`config.mk`:
```
export PLATFORM = ihp-sg13g2
export DESIGN_NAME = arith_sched_flat
export DESIGN_NICKNAME = d
export VERILOG_FILES = /design/src/rtl/arith_sched_if.sv /design/src/rtl/arith_sched.sv /design/src/flat_wrapper.sv
export SDC_FILE = /design/constraint.sdc
export NUM_CORES = 1
export LEC_CHECK = 0
export BUFFER_PORTS_ARGS = -buffer_cell sg13g2_buf_1
export CAP_MARGIN = 0
export CORE_MARGIN = 20
export CORE_UTILIZATION = 38
export CTS_CLUSTER_SIZE = 7
export DETAILED_ROUTE_END_ITERATION = 8
export PLACE_DENSITY = 0.66
export SYNTH_ARGS = -nofsm -noshare
export SYNTH_HDL_FRONTEND = slang
export SYNTH_SLANG_ARGS = --single-unit
```
`constraint.sdc`:
```
create_clock -name clk -period 1.83 [get_ports clk]
set_input_delay 0.2745 -clock clk [delete_from_list [all_inputs] [get_ports clk]]
set_output_delay 0.2745 -clock clk [all_outputs]
set_load 0.02 [all_outputs]
```
`src/rtl/arith_sched_if.sv`:
```
// Requester and arithmetic_ip signal bundle for arith_sched.
// master: requesters plus the arithmetic_ip stub; slave: the scheduler itself.
interface arith_sched_if;
    logic [3:0] req;
    logic [7:0] req_a;
    logic [7:0] req_b;
    logic [7:0] req_m;
    logic [3:0] gnt;
    logic       busy;
    logic [1:0] alu_a;
    logic [1:0] alu_b;
    logic [1:0] alu_m;
    logic [2:0] alu_s;
    logic       alu_cout;
    logic       rsp_valid;
    logic [1:0] rsp_id;
    logic [2:0] rsp_s;
    logic       rsp_cout;

    modport master (
        output req, req_a, req_b, req_m, alu_s, alu_cout,
        input  gnt, busy, alu_a, alu_b, alu_m, rsp_valid, rsp_id, rsp_s, rsp_cout
    );

    modport slave (
        input  req, req_a, req_b, req_m, alu_s, alu_cout,
        output gnt, busy, alu_a, alu_b, alu_m, rsp_valid, rsp_id, rsp_s, rsp_cout
    );
endinterface

```
`src/rtl/arith_sched.sv`:
```
// Round-robin scheduler sharing one arithmetic_ip among four requesters.
// Optional macro ARITH_SCHED_CNT_EN adds an 8-bit completed-operation counter output op_cnt.
module arith_sched #(
    parameter int unsigned ALU_LAT = 1
) (
    input  logic              clk,
    input  logic              rst_n,
    arith_sched_if.slave      bus
`ifdef ARITH_SCHED_CNT_EN
    ,
    output logic [7:0]        op_cnt
`endif
);

    typedef enum logic {
        IDLE = 1'b0,
        EXEC = 1'b1
    } state_t;

    localparam logic [1:0] LAST_CNT = 2'(ALU_LAT - 1);

    state_t     state_q, state_d;
    logic [1:0] cnt_q, cnt_d;
    logic [1:0] last_q, last_d;
    logic [3:0] gnt_q, gnt_d;
    logic [1:0] alu_a_q, alu_a_d;
    logic [1:0] alu_b_q, alu_b_d;
    logic [1:0] alu_m_q, alu_m_d;
    logic       rsp_valid_q, rsp_valid_d;
    logic [1:0] rsp_id_q, rsp_id_d;
    logic [2:0] rsp_s_q, rsp_s_d;
    logic       rsp_cout_q, rsp_cout_d;
`ifdef ARITH_SCHED_CNT_EN
    logic [7:0] op_cnt_q, op_cnt_d;
`endif

    logic [1:0] win;
    logic [1:0] idx;
    logic       found;

    always_comb begin
        state_d     = state_q;
        cnt_d       = cnt_q;
        last_d      = last_q;
        gnt_d       = '0;
        alu_a_d     = alu_a_q;
        alu_b_d     = alu_b_q;
        alu_m_d     = alu_m_q;
        rsp_valid_d = 1'b0;
        rsp_id_d    = rsp_id_q;
        rsp_s_d     = rsp_s_q;
        rsp_cout_d  = rsp_cout_q;
`ifdef ARITH_SCHED_CNT_EN
        op_cnt_d    = op_cnt_q + {7'd0, rsp_valid_q};
`endif

        // First requesting index scanning upward from the one after the last winner.
        win   = last_q + 2'd1;
        idx   = '0;
        found = 1'b0;
        for (int unsigned i = 0; i < 4; i++) begin
            idx = last_q + 2'(i + 1);
            if (!found && bus.req[idx]) begin
                win   = idx;
                found = 1'b1;
            end
        end

        case (state_q)
            IDLE: begin
                if (bus.req != '0) begin
                    gnt_d      = 4'b0001 << win;
                    alu_a_d    = bus.req_a[{win, 1'b0} +: 2];
                    alu_b_d    = bus.req_b[{win, 1'b0} +: 2];
                    alu_m_d    = bus.req_m[{win, 1'b0} +: 2];
                    last_d     = win;
                    cnt_d      = '0;
                    state_d    = EXEC;
                end
            end
            EXEC: begin
                cnt_d = cnt_q + 2'd1;
                if (cnt_q == LAST_CNT) begin
                    rsp_s_d     = bus.alu_s;
                    rsp_cout_d  = bus.alu_cout;
                    rsp_id_d    = last_q;
                    rsp_valid_d = 1'b1;
                    state_d     = IDLE;
                end
            end
            default: state_d = IDLE;
        endcase
    end

    always_ff @(posedge clk) begin
        if (!rst_n) begin
            state_q     <= IDLE;
            cnt_q       <= '0;
            last_q      <= 2'd3;
            gnt_q       <= '0;
            alu_a_q     <= '0;
            alu_b_q     <= '0;
            alu_m_q     <= '0;
            rsp_valid_q <= 1'b0;
            rsp_id_q    <= '0;
            rsp_s_q     <= '0;
            rsp_cout_q  <= 1'b0;
`ifdef ARITH_SCHED_CNT_EN
            op_cnt_q    <= '0;
`endif
        end else begin
            state_q     <= state_d;
            cnt_q       <= cnt_d;
            last_q      <= last_d;
            gnt_q       <= gnt_d;
            alu_a_q     <= alu_a_d;
            alu_b_q     <= alu_b_d;
            alu_m_q     <= alu_m_d;
            rsp_valid_q <= rsp_valid_d;
            rsp_id_q    <= rsp_id_d;
            rsp_s_q     <= rsp_s_d;
            rsp_cout_q  <= rsp_cout_d;
`ifdef ARITH_SCHED_CNT_EN
            op_cnt_q    <= op_cnt_d;
`endif
        end
    end

    assign bus.gnt       = gnt_q;
    assign bus.busy      = (state_q == EXEC);
    assign bus.alu_a     = alu_a_q;
    assign bus.alu_b     = alu_b_q;
    assign bus.alu_m     = alu_m_q;
    assign bus.rsp_valid = rsp_valid_q;
    assign bus.rsp_id    = rsp_id_q;
    assign bus.rsp_s     = rsp_s_q;
    assign bus.rsp_cout  = rsp_cout_q;
`ifdef ARITH_SCHED_CNT_EN
    assign op_cnt        = op_cnt_q;
`endif

endmodule

```
`src/flat_wrapper.sv`:
```
// flat-port wrapper written by rule: the top's interface ports become plain ports
module arith_sched_flat 
#(
    parameter int unsigned ALU_LAT = 1
)
  (clk, rst_n, bus_req, bus_req_a, bus_req_b, bus_req_m, bus_alu_s, bus_alu_cout, bus_gnt, bus_busy, bus_alu_a, bus_alu_b, bus_alu_m, bus_rsp_valid, bus_rsp_id, bus_rsp_s, bus_rsp_cout);
  arith_sched_if bus_i ();
  input  logic clk;
  input  logic rst_n;
  input wire logic [$bits(bus_i.req)-1:0] bus_req;
  input wire logic [$bits(bus_i.req_a)-1:0] bus_req_a;
  input wire logic [$bits(bus_i.req_b)-1:0] bus_req_b;
  input wire logic [$bits(bus_i.req_m)-1:0] bus_req_m;
  input wire logic [$bits(bus_i.alu_s)-1:0] bus_alu_s;
  input wire logic [$bits(bus_i.alu_cout)-1:0] bus_alu_cout;
  output wire logic [$bits(bus_i.gnt)-1:0] bus_gnt;
  output wire logic [$bits(bus_i.busy)-1:0] bus_busy;
  output wire logic [$bits(bus_i.alu_a)-1:0] bus_alu_a;
  output wire logic [$bits(bus_i.alu_b)-1:0] bus_alu_b;
  output wire logic [$bits(bus_i.alu_m)-1:0] bus_alu_m;
  output wire logic [$bits(bus_i.rsp_valid)-1:0] bus_rsp_valid;
  output wire logic [$bits(bus_i.rsp_id)-1:0] bus_rsp_id;
  output wire logic [$bits(bus_i.rsp_s)-1:0] bus_rsp_s;
  output wire logic [$bits(bus_i.rsp_cout)-1:0] bus_rsp_cout;
  assign bus_i.req = bus_req;
  assign bus_i.req_a = bus_req_a;
  assign bus_i.req_b = bus_req_b;
  assign bus_i.req_m = bus_req_m;
  assign bus_i.alu_s = bus_alu_s;
  assign bus_i.alu_cout = bus_alu_cout;
  assign bus_gnt = bus_i.gnt;
  assign bus_busy = bus_i.busy;
  assign bus_alu_a = bus_i.alu_a;
  assign bus_alu_b = bus_i.alu_b;
  assign bus_alu_m = bus_i.alu_m;
  assign bus_rsp_valid = bus_i.rsp_valid;
  assign bus_rsp_id = bus_i.rsp_id;
  assign bus_rsp_s = bus_i.rsp_s;
  assign bus_rsp_cout = bus_i.rsp_cout;
  arith_sched #(.ALU_LAT(ALU_LAT)) u_core (.clk(clk), .rst_n(rst_n), .bus(bus_i));
endmodule
```
== Word level (Yosys, flattened, before mapping) ==
Index checks and enable logic that the tools add are counted.

* Logic and storage cells: 59
* Bits in registers: 22
* Input port bits: 34
* Bits in read-only memories: 0
* Bits in latches: 0
* Memories kept: 0
* Memory bits (writable): 0

* $add $sub $neg: 4
* Bitwise operators: 3
* Shift operators: 4
* $mul: 0
* Divide/modulo/power cells: 0
* $lt $le $gt $ge: 4
* Reduce and logical (&&, ||, !) cells: 12
* Muxes and demuxes: 20
* Equal/unequal tests: 1

{| class="wikitable"
|+ Operators by type and width
! cell !! number
|-
| $shiftx A8 B4 Y2 || 3
|-
| $lt A2 B3 Y1 const B || 4
|-
| $mux W1 || 10
|-
| $bmux W1 S2 || 4
|-
| $mux W2 || 4
|-
| $reduce_and A2 Y1 || 3
|-
| $add A2 B1 Y2 const B || 2
|-
| $add A2 B2 Y2 const B || 2
|-
| $pmux W2 S2 || 1
|-
| $reduce_bool A4 Y1 || 1
|-
| $shl A1 B2 Y4 const A || 1
|-
| $logic_and A1 B1 Y1 || 3
|-
| $logic_not A1 Y1 || 3
|-
| $not A1 Y1 || 3
|-
| $reduce_or A3 Y1 || 1
|-
| $logic_not A2 Y1 || 1
|-
| $ne A2 B1 Y1 const B || 1
|-
| $pmux W1 S2 || 1
|}

== Logic depth before layout (Yosys ltp) ==
Gate-level depths: netlist of the first run.

* Depth after elaboration: 14
* Depth in mapped cells: 8
* Depth with buffers taken out: 6

== Worst setup path before layout of the first run ==
Ideal clock, no wire load.

* Path kind: input to register
* Start point: input bus_req[1]
* End point: register u_core.alu_a_q[0] (netlist: u_core.bus.alu_a[0])
* Stages on the path: 8
* Path buffers: 2
* Slack: 646 ps
* Arrival: 1058 ps
* Cell sequence: nor2b_2 o21ai_1 a221oi_1 buf_4 buf_16 mux2_1 nand2b_2 nand3_1

* Cells in the longest elaborated chain, start to end: 13

{| class="wikitable"
|+ RTL lines
! item !! line !! source
|-
| start: declaration || flat_wrapper.sv:10 || <nowiki>input wire logic [$bits(bus_i.req)-1:0] bus_req;</nowiki>
|-
| $bmux W1 S2 || arith_sched.sv:63 || <nowiki>if (!found && bus.req[idx]) begin</nowiki>
|-
| $mux W1 (not written as such) || arith_sched.sv:63 ||
|-
| $mux W1 || arith_sched.sv:63 ||
|-
| $logic_not A1 Y1 || arith_sched.sv:63 ||
|-
| $logic_and A1 B1 Y1 || arith_sched.sv:63 ||
|-
| $mux W1 || arith_sched.sv:63 ||
|-
| $logic_not A1 Y1 || arith_sched.sv:63 ||
|-
| $logic_and A1 B1 Y1 || arith_sched.sv:63 ||
|-
| $mux W1 || arith_sched.sv:63 ||
|-
| $logic_not A1 Y1 || arith_sched.sv:63 ||
|-
| $logic_and A1 B1 Y1 || arith_sched.sv:63 ||
|-
| $mux W2 || arith_sched.sv:63 ||
|-
| $shiftx A8 B4 Y2 || arith_sched.sv:73 || <nowiki>alu_a_d = bus.req_a[{win, 1'b0} +: 2];</nowiki>
|-
| end signal: assignment || arith_sched.sv:116 || <nowiki>alu_a_q <= alu_a_d;</nowiki>
|-
| end: declaration || arith_sched.sv:26 || <nowiki>logic [1:0] alu_a_q, alu_a_d;</nowiki>
|}

Several ways; a longest one is shown, not always the timed one. The select of a mux whose other input is x is not followed.
A chain may end at the register's enable or synchronous reset.

== Worst setup path in the final report of the first run ==
* Start point: input bus_req[1]
* End point: register u_core.alu_m_q[1] (netlist: u_core.bus.alu_m[1])

* Cells in the longest elaborated chain, start to end: 13

{| class="wikitable"
|+ RTL lines
! item !! line !! source
|-
| $bmux W1 S2 || arith_sched.sv:63 ||
|-
| $mux W1 (not written as such) || arith_sched.sv:63 ||
|-
| $mux W1 || arith_sched.sv:63 ||
|-
| $logic_not A1 Y1 || arith_sched.sv:63 ||
|-
| $logic_and A1 B1 Y1 || arith_sched.sv:63 ||
|-
| $mux W1 || arith_sched.sv:63 ||
|-
| $logic_not A1 Y1 || arith_sched.sv:63 ||
|-
| $logic_and A1 B1 Y1 || arith_sched.sv:63 ||
|-
| $mux W1 || arith_sched.sv:63 ||
|-
| $logic_not A1 Y1 || arith_sched.sv:63 ||
|-
| $logic_and A1 B1 Y1 || arith_sched.sv:63 ||
|-
| $mux W2 || arith_sched.sv:63 ||
|-
| $shiftx A8 B4 Y2 || arith_sched.sv:75 || <nowiki>alu_m_d = bus.req_m[{win, 1'b0} +: 2];</nowiki>
|-
| end signal: assignment || arith_sched.sv:118 || <nowiki>alu_m_q <= alu_m_d;</nowiki>
|-
| end: declaration || arith_sched.sv:28 || <nowiki>logic [1:0] alu_m_q, alu_m_d;</nowiki>
|}

Several ways; a longest one is shown, not always the timed one. The select of a mux whose other input is x is not followed.

==> flow_summary.toml, run 1 <==
[status]
status = "completed"

[clock_network]
cts-buffers-inserted = 5
insertion_delay_ns = 0.19
htreeDepth = 2
cts_setup_buffers = 0
clk_pin_slew_ns = 0.04
clockRootBuffer = "buf_4"
cts_resized = 0
clock_sinks = 22
cts_tree = "built"
hold_buffers = 0
cts_buffer_depth = 2

[synthesis]
synth_largest_area_cell = "dfrbpq_1"
synth.area.top_cells = "dfrbpq_1 (49%), nand2_1 (6.6%), mux2_2 (6.4%)"
ys_seq_area_share_pct = 49.1
yosys_warnings = 1
synth_seq_cells = 22
syn_inst = 128
syn_area_per_cell_um2 = 17.2
yosysUniqueCellTypes = 26
syn_area_mm2 = 0.00220
synth_top_area_share_pct = 49.1

[routing]
metal3_wirelength_mm = 2.06
wl_metal2_mm = 2.21
drt_iter0_drc = 41
avgViaCountPerCell = 4.92
post_drt_wl_per_cell_um = 20.9
wl_metal4_um = 59
drtAntennaViolNets = 0
drt_pass1_iterations = 4
num_vias = 1019
drc = 0
wl_mm = 4.33

[critical_path]
crit_type = "in -> reg"
endpoint_kind = "flop"
worstReg2RegStart = "u_core.last_q[0]"
critPathRequiredTime_ns = 1.90
startpoint_type = "input port"
arrival_ns = 1.51
worstSetupStartpoint = "bus_req[1]"
path_max_fanout = 8

[pwr]
powerDensity_mw_per_mm2 = 423
p_total_mw = 1.16
ir_drop_mv = 2.47
p_leak_nw = 177

[finish]
diodes = 0
nets = 241
drive_gt1_share_pct = 9.66
syn_to_final_growth_pct = 25.5
fillCellCount = 331
fin_cells = 207

[place]
portBuffers = 51
place_congestion = 0.610
dp_hpwl_mm = 3.66
dp.cells = 200

[floorplan]
die_y_um = 116
start_util_pct = 40.3
die-area_mm2 = 0.0135
core-area_mm2 = 0.00545
num_tap_cells = 0
die_x_um = 116
rows = 19
ios = 52

[sta]
holdWs_ns = 0.257
hold_viol_final = 0
rsz0062_at_grt = "no"
setup-violations-final = 0
setup_tns_ns = 0
drv_fanout = 0
fmax_mhz = 696
clock_skew_ns = 0.00369
fin_crit_sh_pct = 78.6
fin_crit_ns = 1.44
max_slew.worst_pin.slew_ns = 0.386
max-slew-margin-rel_pct = 84.6
maxSlewViolCount = 0

[global_routing]
grt_max_degree = 9
grt_pass1_vias = 1109
grtUsageTotal_pct = 4.70
grt_remaining_overflow = 0
antenna_found_initial = 0
grt_first_pass_wirelength_mm = 6.98

[run]
maxCapViolations = 0

[worst_hold_path]
hp-class = "in -> reg"
hp-start = "bus_alu_s[1]"
[kinds of logic after synthesis]
logic type             share of synthesized area [%]
flip-flops                                      49.1
other                                          0.331
XOR/XNOR                                       0.661
buffers and inverters                           4.88
multiplexers                                    10.5
AO/OA/AOI/OAI                                   7.93
AND/OR/NAND/NOR                                 26.6
[cell usage in the layout (no fill, tap or decap), types with 2 or more instances in the layout]
cell type  count
buf_4          5
nand2b_2       5
inv_1          6
o21ai_1        6
and2_1         4
nor2b_1        2
nand3_1        6
nor2_1         7
nand2b_1      12
mux2_1         5
dfrbpq_1      22
a221oi_1       2
tiehi         22
nand3b_1       2
a21oi_1       10
nor3_1         3
mux2_2         7
nand2_1       20
buf_1         55
[stage by stage]
stage                     cell area (µm²)  setup slack (ns)  util, %
final                                2750             0.392     50.6
after global routing                 2750             0.261     50.6
after CTS                            2750             0.378     50.6
after detailed placement             2670             0.189     49.0
after global placement               2670             0.257     49.0
after floorplan                      2350             0.646        -
[routing by layer]
metal	track usage [%]	share of wire [%]	vias to the layer above
Metal1	-	-	582
Metal2	11.2	51	427
Metal3	7.95	48	10
Metal4	0	1.4	0
Metal5	0	0	-
[power by group]
part           switching [mW]  internal (mW)
Sequential             0.0192          0.710
Clock                   0.104          0.104
Combinational           0.114          0.113
[cell usage after synthesis, drive strengths merged]
cell type and instances:
nor2 7, nand3b 2, and3 1, inv 4
tiehi 1, a21oi 10, mux2 12, dfrbpq 22
nand3 6, nor2b 3, nor3 3, buf 5
xor2 1, nand2b 17, a221oi 2, and2 4
or2 2, o21ai 6, nand2 20
[cell type report]
type	instances	area, µm²	share of cell area (%)
clock inverter	2	10.9	0.395
sequential	22	1080	39.1
multi-input combinational	96	1000	36.4
clock buffer	5	72.6	2.64
inverter	4	21.8	0.791
tie	22	160	5.80
timing repair buffer	56	408	14.8
[path summary, 6_finish.rpt]
check                                            to  slack, ns  cells after the start
worst min-delay path            u_core.bus.rsp_s[1]       0.26                      3
worst max-delay path            u_core.bus.alu_m[1]       0.39                      8
worst max register to register  u_core.bus.alu_m[1]       0.40                      7
worst min register to register  u_core.bus.alu_b[1]       0.30                      2
[flip-flops by register name, indices dropped and copies added, names as in the netlist]
name / count
u_core.last_q: 2
u_core.bus.gnt: 4
u_core.bus.alu_a: 2
u_core.bus.alu_b: 2
u_core.bus.rsp_valid: 1
u_core.bus.rsp_cout: 1
u_core.bus.alu_m: 2
u_core.cnt_q: 2
u_core.bus.rsp_id: 2
u_core.bus.rsp_s: 3
u_core.bus.busy: 1
[critical path: stages]
cell and delay (ns):
buf_1 0.11, nor2b_2 0.13, o21ai_1 0.06, a221oi_1 0.36, buf_2 0.24, mux2_2 0.20, nand2_1 0.04, nand3_1 0.08
(Power assumes the default switching activity.)
==> run 2: changes to the inputs <==
==> constraint.sdc (replaced) <==
create_clock -name clk -period 1.4 [get_ports clk]
set_input_delay 0.21 -clock clk [delete_from_list [all_inputs] [get_ports clk]]
set_output_delay 0.21 -clock clk [all_outputs]
set_load 0.02 [all_outputs]
==> run 2 against run 1 <==
Against the previous run: combinational power increased by 37%; first-iteration DRC count increased by 39%; critical path depth decreased by 2.
==> flow_summary.toml, run 2 (same netlist as run 1, synthesis figures left out) <==
[pwr]
power_switching_mw = 0.312
seqPwrFrac_pct = 62.2
comb_power_share_pct = 20.2
internal-power_mw = 1.22
ir_drop_mv = 6.80
powerDensity_mw_per_mm2 = 551
clock_power_share_pct = 17.6
p_leak_nw = 176
p_sw_share_pct = 20.3
p_total_mw = 1.53

[finish]
diodes = 0
largest_register_ffs = 4
layout_common_cells = "buf_1 (56), dfrbpq_1 (22), tiehi (22)"
drive_gt1_share_pct = 10.0
seqCellArea_mm2 = 0.00108
multiInputGateArea_mm2 = 0.00100
syn_to_final_growth_pct = 26.9
final_cell_area_mm2 = 0.00279
final_util_pct = 51.1
fillCellCount = 331
nets = 243
layout_commonest_cell = "buf_1"

[sta]
holdWs_ns = 0.194
fin_crit_sh_pct = 88.6
hold_viol_final = 0
max_slew.worst_pin.slew_ns = 0.328
rsz0062_at_grt = "no"
clock_skew_ns = 0.00247
fmax_mhz = 806
fin_crit_ns = 1.24
setup-violations-final = 0
drv_fanout = 0
setup_tns_ns = 0
maxSlewViolCount = 0
max-slew-margin-rel_pct = 86.9

[floorplan]
rows = 19
die-area_mm2 = 0.0135
die_x_um = 116
ios = 52
core-area_mm2 = 0.00545
num_tap_cells = 0
die_y_um = 116
start_util_pct = 40.3

[routing]
drt_pass1_iterations = 4
wl_metal2_mm = 2.33
wl_metal4_um = 58
metal3_wirelength_mm = 2.03
wl_mm = 4.42
drt_iter0_drc = 57
drtAntennaViolNets = 0
post_drt_wl_per_cell_um = 21.1
num_vias = 1050
drc = 0
avgViaCountPerCell = 5.02

[critical_path]
rr_worst_depth = 6
arrival_ns = 1.31
startpoint_type = "flop"
crit_type = "reg -> reg"
path_max_fanout = 8
critPathRequiredTime_ns = 1.47
endpoint_kind = "flop"

[clock_network]
cts_setup_buffers = 0
clockRootBuffer = "buf_4"
cts_tree = "built"
cts-buffers-inserted = 5
insertion_delay_ns = 0.19
clock_sinks = 22
clk_pin_slew_ns = 0.04
htreeDepth = 2
hold_buffers = 0
cts_buffer_depth = 2
cts_resized = 0

[place]
place_congestion = 0.610
dp_hpwl_mm = 3.71
placed_area_mm2 = 0.00270
portBuffers = 51

[worst_hold_path]
min_path_cells = 3
hp-class = "in -> reg"

[status]
status = "completed"

[global_routing]
grt_first_pass_wirelength_mm = 7.09
grt_max_degree = 9
grt_pass1_vias = 1071
grt_remaining_overflow = 0
grtUsageTotal_pct = 4.77
antenna_found_initial = 0

[run]
maxCapViolations = 0
==> run 2: cell types whose count changed in the layout (fill, tap and decap cells not counted) <==
cell	before	now
buf_8	0	1
buf_1	55	56
==> run 2: worst max-delay path: stages (launching register included) <==
cell	delay [ns]
dfrbpq_1	0.25
nand2b_1	0.11
o21ai_1	0.05
a221oi_1	0.14
nand3b_1	0.34
nand2b_2	0.20
nand3_1	0.04
==> run 2: final cells by class <==
cell class              count  share of cell area (%)
multi-input cells          96                    36.0
inverters                   4                   0.782
clock buffers               5                    2.61
clock inverters             2                   0.391
flip-flops and latches     22                    38.7
tie cells                  22                    5.73
repair buffers             58                    15.8
==> run 2: worst paths after layout <==
kind	from	to	slack (ns)
worst min register to register	u_core.bus.alu_b[1]	u_core.bus.alu_b[1]	0.30
worst max-delay path	u_core.last_q[0]	u_core.bus.alu_m[1]	0.16
worst min-delay path	bus_alu_cout	u_core.bus.rsp_cout	0.19
worst max register to register	u_core.last_q[0]	u_core.bus.alu_m[1]	0.16
==> run 2: power by group through the flow <==
stage | registers [mW] | clock network, mW | logic, mW
2_1_floorplan | 0.991 | 0 | 0.210
3_3_place_gp | 0.962 | 0 | 0.304
3_5_place_dp | 0.965 | 0 | 0.311
4_1_cts | 0.954 | 0.283 | 0.312
5_1_grt | 0.960 | 0.302 | 0.341
6_report | 0.954 | 0.270 | 0.311
==> run 2: layer usage <==
metal	GRT usage, %	vias to the layer above	share of wire, %
Metal2	11.8	452	53
Metal5	0	-	0
Metal4	0	0	1.3
Metal3	7.76	15	46
Metal1	-	583	-
==> run 2: through the flow <==
stage | instances | worst slack, ns
after global routing | 209 | 0.0409
after global placement | 202 | 0.0685
after CTS | 209 | 0.155
after floorplan | 149 | 0.281
final | 209 | 0.160
after detailed placement | 202 | 0.0364
==> run 3: changes to the inputs <==
--- a/config.mk
+++ b/config.mk
@@ -7,11 +7,13 @@
 export LEC_CHECK = 0
 export BUFFER_PORTS_ARGS = -buffer_cell sg13g2_buf_1
 export CAP_MARGIN = 0
+export CELL_PAD_IN_SITES_DETAIL_PLACEMENT = 1
+export CELL_PAD_IN_SITES_GLOBAL_PLACEMENT = 1
 export CORE_MARGIN = 20
 export CORE_UTILIZATION = 38
 export CTS_CLUSTER_SIZE = 7
 export DETAILED_ROUTE_END_ITERATION = 8
-export PLACE_DENSITY = 0.66
+export PLACE_DENSITY = 0.82
 export SYNTH_ARGS = -nofsm -noshare
 export SYNTH_HDL_FRONTEND = slang
 export SYNTH_SLANG_ARGS = --single-unit
==> run 3 against run 2 <==
Against the previous run: count of clock-buffer cells in the layout is the same; first-iteration DRC count grew 1.8%; die area is the same; setup slack lost 0.032 ns; global-route usage grew 0.13 points; clock skew is essentially flat; maximum frequency shrank 2.5%; via count shrank 0.67%; clock power is essentially flat; critical path type unchanged; highest routed layer unchanged.
==> flow_summary.toml, run 3 (same netlist as run 1, synthesis figures left out) <==
[status]
status = "completed"

[sta]
max_slew.worst_pin.slew_ns = 0.292
fin_crit_ns = 1.27
holdWs_ns = 0.196
maxSlewViolCount = 0
setup-violations-final = 0
rsz0062_at_grt = "no"
clock_skew_ns = 0.00276
fin_crit_sh_pct = 90.8
setup_tns_ns = 0
max-slew-margin-rel_pct = 88.4
fmax_mhz = 786
drv_fanout = 0
hold_viol_final = 0
worst_slack_ns = 0.128

[critical_path]
path_max_fanout = 8
critPathRequiredTime_ns = 1.46
crit_type = "reg -> reg"
endpoint_kind = "flop"
worstReg2RegStart = "u_core.last_q[0]"
arrival_ns = 1.34
reg2reg_to = "u_core.bus.gnt[2]"
startpoint_type = "flop"
worstSetupStartpoint = "u_core.last_q[0]"
r2r_setup_slack_ns = 0.13
critPathCapture = "u_core.bus.gnt[2]"
rr_worst_depth = 5

[floorplan]
num_tap_cells = 0
start_util_pct = 40.3
ios = 52
die-area_mm2 = 0.0135
die_x_um = 116
rows = 19
core-area_mm2 = 0.00545
die_y_um = 116

[global_routing]
grtUsageTotal_pct = 4.90
grt_pass1_vias = 1113
grt_first_pass_wirelength_mm = 7.31
grt_max_degree = 9
antenna_found_initial = 0
grt_remaining_overflow = 0

[finish]
final_util_pct = 51.1
layout_common_cells = "buf_1 (56), dfrbpq_1 (22), tiehi (22)"
fillCellCount = 406
drive_gt1_share_pct = 10.0
nets = 243
largest_register_ffs = 4
fin_cells = 209
syn_to_final_growth_pct = 26.9
layout_commonest_cell = "buf_1"
final_cell_area_mm2 = 0.00279
diodes = 0

[clock_network]
cts_setup_buffers = 0
cts_tree = "built"
clockRootBuffer = "buf_4"
clock_sinks = 22
cts-buffers-inserted = 5
clk_pin_slew_ns = 0.04
hold_buffers = 0
cts_buffer_depth = 2
cts_resized = 0
htreeDepth = 2
insertion_delay_ns = 0.19

[run]
maxCapViolations = 0

[routing]
post_drt_wl_per_cell_um = 22.7
num_vias = 1043
wl_mm = 4.74
avgViaCountPerCell = 4.99
wl_metal4_um = 71
metal3_wirelength_mm = 2.05
drt_pass1_iterations = 4
drt_iter0_drc = 58
drtAntennaViolNets = 0
wl_metal2_mm = 2.62
drc = 0
top_layer = "Metal4"

[worst_hold_path]
hp-class = "in -> reg"
hp-start = "bus_alu_s[0]"

[pwr]
ir_drop_mv = 4.96
powerDensity_mw_per_mm2 = 553
p_leak_nw = 155
p_total_mw = 1.54

[place]
portBuffers = 51
place_congestion = 0.574
dp.cells = 202
dp_hpwl_mm = 3.95
placed_area_mm2 = 0.00270
dp_slack_ns = -0.00210
run 3: cell counts in the layout (fill, tap and decap cells not counted):
Identical to the previous run, type by type.
run 3: report_power, final:
| group | internal (mW) | total (mW) | switching [mW] |
|---|---|---|---|
| Clock | 0.136 | 0.273 | 0.137 |
| Sequential | 0.928 | 0.953 | 0.0254 |
| Combinational | 0.159 | 0.314 | 0.155 |
| Total | 1.22 | 1.54 | 0.317 |
run 3: worst min-delay path by stage:
stage | end | slack, ns | cells past startpoint
final | u_core.bus.rsp_s[0] | 0.20 | 3
after global routing | u_core.bus.rsp_s[1] | 0.20 | 3
after CTS | u_core.bus.rsp_s[0] | 0.19 | 3
after detailed placement | u_core.bus.alu_m[1] | 0.30 | 2
after global placement | u_core.bus.alu_m[0] | 0.29 | 2
after floorplan | u_core.last_q[0] | 0.27 | 1
run 3: worst max-delay path, stage by stage (launching register included):
cell and delay, ns:
dfrbpq_1 0.27, nand2b_1 0.12, o21ai_1 0.07, a221oi_1 0.27
and3_1 0.29, nor2b_1 0.13
run 3: layout make-up:
class | instances | area, µm² | area share (%)
Clock buffer | 5 | 72.6 | 2.61
Tie cell | 22 | 160 | 5.73
Clock inverter | 2 | 10.9 | 0.391
Sequential cell | 22 | 1080 | 38.7
Inverter | 4 | 21.8 | 0.782
Multi-Input combinational cell | 96 | 1000 | 36.0
Timing Repair Buffer | 58 | 439 | 15.8
run 3: per-layer routing:
layer	up-vias	track usage [%]
Metal4	0	0
Metal3	21	7.32
Metal5	-	0
Metal2	438	13.0
Metal1	584	-
